--- config.mk ---
export PLATFORM = asap7
export DESIGN_NAME = mem_port_arbiter
export DESIGN_NICKNAME = d
export VERILOG_FILES = /design/src/rtl/mem_port_arbiter.sv
export SDC_FILE = /design/constraint.sdc
export NUM_CORES = 1
export LEC_CHECK = 0
export ABC_CLOCK_PERIOD_IN_PS = 170
export BUFFER_PORTS_ARGS = -buffer_cell BUFx4_ASAP7_75t_R
export CAP_MARGIN = 0
export CORE_MARGIN = 1
export CORE_UTILIZATION = 40
export CORNER = BC
export CTS_BUF_LIST = BUFx4_ASAP7_75t_R
export DETAILED_ROUTE_END_ITERATION = 12
export PLACE_DENSITY_LB_ADDON = 0.3
export RECOVER_POWER = 100
export SETUP_SLACK_MARGIN = 15.0
export SYNTH_ARGS = -nofsm -noshare
export SYNTH_HDL_FRONTEND = slang
export SYNTH_SLANG_ARGS = --single-unit
--- constraint.sdc ---
# times in ps, capacitances in fF
create_clock -name clk -period 170 [get_ports clk]
set_input_delay 0 -clock clk [delete_from_list [all_inputs] [get_ports clk]]
set_output_delay 0 -clock clk [all_outputs]
set_load 0.5 [all_outputs]
--- src/rtl/mem_port_arbiter.sv ---
// mem_port_arbiter: shares the NanoQuarter unified memory port between instruction
// fetch (32-bit word pairs) and 16-bit data loads/stores over a req/ack memory handshake.
module mem_port_arbiter #(
   parameter int unsigned STARVE_MAX = 4
) (
   input  logic        clk,
   input  logic        rst,
   input  logic        fetch_req,
   input  logic [31:0] fetch_addr,
   output logic        fetch_valid,
   output logic [31:0] fetch_data,
   input  logic        flush,
   input  logic        dreq_rd,
   input  logic        dreq_wr,
   input  logic [15:0] daddr,
   input  logic [15:0] dwdata,
   output logic        d_done,
   output logic [15:0] drdata,
   output logic        mem_stall,
   output logic        mem_req,
   output logic        mem_we,
   output logic        mem_wide,
   output logic [31:0] mem_addr,
   output logic [15:0] mem_wdata,
   input  logic [31:0] mem_rdata,
   input  logic        mem_ack
);

   localparam logic [3:0] STARVE_LIM = 4'(STARVE_MAX);

   typedef enum logic [1:0] {
      IDLE  = 2'd0,
      FETCH = 2'd1,
      DATA  = 2'd2,
      DRAIN = 2'd3
   } state_t;

   state_t      state_r, state_s;
   logic [3:0]  starve_cnt_r, starve_cnt_s;
   logic        is_wr_r, is_wr_s;
   logic        fetch_valid_r, fetch_valid_s;
   logic        d_done_r, d_done_s;
   logic [31:0] fetch_data_r;
   logic [15:0] drdata_r;
   logic        mem_req_r, mem_we_r, mem_wide_r;
   logic [31:0] mem_addr_r;
   logic [15:0] mem_wdata_r;
   logic        dwant_s, fwant_s, grant_d_s, grant_f_s;

   assign fetch_valid = fetch_valid_r;
   assign fetch_data  = fetch_data_r;
   assign d_done      = d_done_r;
   assign drdata      = drdata_r;
   assign mem_req     = mem_req_r;
   assign mem_we      = mem_we_r;
   assign mem_wide    = mem_wide_r;
   assign mem_addr    = mem_addr_r;
   assign mem_wdata   = mem_wdata_r;
   assign mem_stall   = (dreq_rd | dreq_wr) & ~d_done_r;

   // Next-state, grant and done-pulse decode; a requester is masked in its own done cycle.
   always_comb begin
      state_s       = state_r;
      starve_cnt_s  = starve_cnt_r;
      grant_d_s     = 1'b0;
      grant_f_s     = 1'b0;
      fetch_valid_s = 1'b0;
      d_done_s      = 1'b0;
      dwant_s       = (dreq_rd | dreq_wr) & ~d_done_r;
      fwant_s       = fetch_req & ~flush & ~fetch_valid_r;
      case (state_r)
         IDLE: begin
            if (dwant_s && (!fwant_s || (starve_cnt_r < STARVE_LIM))) begin
               state_s   = DATA;
               grant_d_s = 1'b1;
               if (fwant_s) begin
                  starve_cnt_s = (starve_cnt_r == 4'd15) ? 4'd15 : starve_cnt_r + 4'd1;
               end else begin
                  starve_cnt_s = 4'd0;
               end
            end else if (fwant_s) begin
               state_s      = FETCH;
               grant_f_s    = 1'b1;
               starve_cnt_s = 4'd0;
            end else begin
               state_s = IDLE;
            end
         end
         FETCH: begin
            if (mem_ack) begin
               state_s       = IDLE;
               fetch_valid_s = ~flush;
            end else if (flush) begin
               state_s = DRAIN;
            end else begin
               state_s = FETCH;
            end
         end
         DATA: begin
            if (mem_ack) begin
               state_s  = IDLE;
               d_done_s = 1'b1;
            end else begin
               state_s = DATA;
            end
         end
         DRAIN: begin
            if (mem_ack) begin
               state_s = IDLE;
            end else begin
               state_s = DRAIN;
            end
         end
         default: begin
            state_s = IDLE;
         end
      endcase
      is_wr_s = grant_d_s ? dreq_wr : is_wr_r;
   end

   // State, latched request fields and registered port outputs.
   always_ff @(posedge clk or posedge rst) begin
      if (rst) begin
         state_r       <= IDLE;
         starve_cnt_r  <= 4'd0;
         is_wr_r       <= 1'b0;
         fetch_valid_r <= 1'b0;
         d_done_r      <= 1'b0;
         fetch_data_r  <= 32'd0;
         drdata_r      <= 16'd0;
         mem_req_r     <= 1'b0;
         mem_we_r      <= 1'b0;
         mem_wide_r    <= 1'b0;
         mem_addr_r    <= 32'd0;
         mem_wdata_r   <= 16'd0;
      end else begin
         state_r       <= state_s;
         starve_cnt_r  <= starve_cnt_s;
         is_wr_r       <= is_wr_s;
         fetch_valid_r <= fetch_valid_s;
         d_done_r      <= d_done_s;
         if (fetch_valid_s) begin
            fetch_data_r <= mem_rdata;
         end
         if (d_done_s && !is_wr_r) begin
            drdata_r <= mem_rdata[15:0];
         end
         if (grant_d_s) begin
            mem_addr_r  <= {16'd0, daddr};
            mem_wdata_r <= dwdata;
         end else if (grant_f_s) begin
            mem_addr_r <= fetch_addr;
         end
         mem_req_r  <= (state_s != IDLE);
         mem_we_r   <= (state_s == DATA) && is_wr_s;
         mem_wide_r <= (state_s == FETCH) || (state_s == DRAIN);
      end
   end

endmodule

==> metrics.cfg <==
[run_status]
outcome = finished with violations
violations = setup timing

[detailed_routing]
route.m4.wl_um = 294
route.layer.m2.wl_um = 684
num_vias = 6831
viasPerCell = 5.78
antenna_left = 0
drt_iter0_markers = 131
top_layer = M5
first_pass_iters = 4
drc_errors = 0
wl_m3_mm = 1.10
drt_wl_total_mm = 2.16
wl_per_cell_um = 1.83

[synthesis]
synth.distinct_cells = 26
syn-cell-area_um2 = 69.5
ys_warn_count = 1
yosysTopAreaCell = DFFASRHQNx1
ys_ff_latch = 106
synth_common_cells = INVx1 (110), DFFASRHQNx1 (106), OA21x2 (66)
synth_top_area_share_pct = 57.8
ys_seq_area_share_pct = 57.8
synth.avg_cell_area_um2 = 0.149
synthFlopType = DFFASRHQNx1
synth.most_common_cell = INVx1
synthArstFlopShare_pct = 100
synthCells = 465
synth_area_leaders = DFFASRHQNx1 (58%), OA21x2 (9.7%), INVx1 (6.9%), OR2x2 (6.3%), NAND2x1 (4.4%)

[place]
port-buffer-count = 204
placed_area_um2 = 99.0
gp_congestion = 0.579
hpwl_mm = 1.29

[worst_setup_path]
end_kind = flop
worst-setup-path-type = reg2reg
start_kind = flop
reg2reg_to = mem_addr[2]
cp-startpoint = state_r[0]
reg2reg_depth = 6
r2r-start = state_r[0]
worstSetupEndpoint = mem_addr[2]
r2r_setup_slack_ps = -16
critPathRequiredTime_ps = 206
crit_fanout = 8
worstPathArrival_ps = 222

[sta]
rsz0062_at_grt = yes
totalNegativeSetupSlack_ps = -595
drv_slew = 0
fin_worst_skew_ps = 3.34
fmax_mhz = 5380
worst_pin_slew_ps = 88.8
fin_crit_ps = 186
slew_headroom_pct = 72.2
timing.final.crit_share_pct = 109
hold_viol = 0
setup_viol = 63
setup_ws_ps = -16.0

[cells_and_area]
postLayoutCellArea_um2 = 123
area_growth_pct = 77.6
fill_cells = 683
drive_above_1_share_pct = 64.7
final_nets = 1184
antennaDiodeCount = 0

[clock_tree]
clk_pin_slew_ps = 22
worstSkewPairLatency_ps = 50
cts_buffer_depth = 2
cts-htree-levels = 3
cts_buffers = 9
cts_tree = built
cts_root_buffer = BUFx4
cts_num_sinks = 106

[global_route]
grt_pass1_wl_mm = 3.14
grt_overflow = 0
grt_max_degree = 31
grt_pass1_vias = 6374
grt_use_total_pct = 10.6

[power]
ir_worst_vdd_mv = 9.42
powerDensity_nw_per_um2 = 40000
leakage_nw = 69.3

[die]
start_util_pct = 40.9
die_w_um = 15.2
core-area_um2 = 170
top_level_ports = 205
die_h_um = 15.2
fp-row-count = 48
die_area_um2 = 230

[hold_path]
hold_path_class = in2reg

[job]
drv_cap = 0

worst min path at each step:
stage                           from            end  depth (start not counted)
after floorplan              mem_ack        mem_req                          1
after global placement       mem_ack        mem_req                          2
after detailed placement     mem_ack        mem_req                          2
after CTS                   daddr[8]    mem_addr[8]                          3
after global routing      dwdata[15]  mem_wdata[15]                          5
final                     dwdata[15]  mem_wdata[15]                          5
metrics by stage:
step | setup slack (ps) | power, mW | cells | util [%] | hold WS [ps]
floorplan | -7.05 | 3.11 | 570 | - | -4.70
global placement | -11.5 | 4.11 | 877 | 58.2 | 13.8
detailed placement | -14.8 | 4.14 | 877 | 58.2 | 14.2
CTS | -10.4 | 4.87 | 1105 | 69.3 | -21.8
global route | -18.0 | 5.10 | 1182 | 72.6 | -0.00899
finish | -16.0 | 4.94 | 1182 | 72.6 | 2.16
sequential cells by signal, summed over array words and instances, names as in the netlist:
signal	count
mem_we	1
mem_addr	32
mem_wdata	16
mem_req	1
is_wr_r	1
fetch_valid	1
drdata	16
fetch_data	32
state_r	2
starve_cnt_r	3
d_done	1
logic make-up (layout without fill, tap and decap cells):
family                 after synthesis  in the layout  synth area share, %
buffers and inverters              134            645                 9.82
other                                1            106               0.0629
AO/OA/AOI/OAI                      109            113                 17.6
AND/OR/NAND/NOR                    115            116                 14.7
flip-flops                         106            106                 57.8
area by class of cell:
cell class | count | area [um2] | share of cell area, %
Tie cell | 106 | 4.64 | 3.76
Clock buffer | 11 | 1.12 | 0.910
Multi-Input combinational cell | 229 | 23.3 | 18.9
Sequential cell | 106 | 40.2 | 32.6
Tap cell | 96 | 2.80 | 2.27
Clock inverter | 5 | 0.379 | 0.307
Timing Repair Buffer | 517 | 45.9 | 37.2
Inverter | 112 | 5.03 | 4.08
report_power, final:
group | internal [mW] | switching (mW)
logic | 1.70 | 0.938
clock network | 0.171 | 0.313
registers | 1.59 | 0.225
total | 3.46 | 1.48
repair_timing:
action,CTS,global route
hold buffers,185,76
setup buffers,14,1
setup endpoints to repair,104,105
pin swaps,15,6
endpoints found under the hold margin,121,44
resized for setup,45,4
cloned,13,0
placed cells by master (no fill, tap or decap):
master	n
BUFx2	268
BUFx4	215
INVx1	109
DFFASRHQNx1	106
TIEHIx1	106
OA21x2	68
OR2x2	50
NAND2x1	30
BUFx6f	21
BUFx3	21
AND2x2	19
OA211x2	19
AO221x1	16
NAND2x2	5
AO21x1	5
INVx2	3
AND3x1	3
INVx4	2
OR4x2	2
OAI21x1	2
AND4x1	2
NOR2x2	2
BUFx12f	2
NOR2x1	1
AO211x2	1
OR4x1	1
INVx6	1
AO32x1	1
AND5x1	1
OA22x2	1
INVx5	1
INVx3	1
BUFx4f	1
routing by layer:
metal	vias to the layer above	global-route usage, %
M7	-	0
M6	0	0
M5	0	3.02
M4	98	3.98
M3	569	22.5
M2	3586	22.2
M1	2578	-
worst max-delay path, cell delays in order, from the launching register on:
cell,delay [ps]
DFFASRHQNx1,48
BUFx3,18
INVx4,5
OR4x2,39
BUFx3,22
NOR2x2,14
AO221x1,24
No activity file was read; power rests on OpenSTA's default activity.
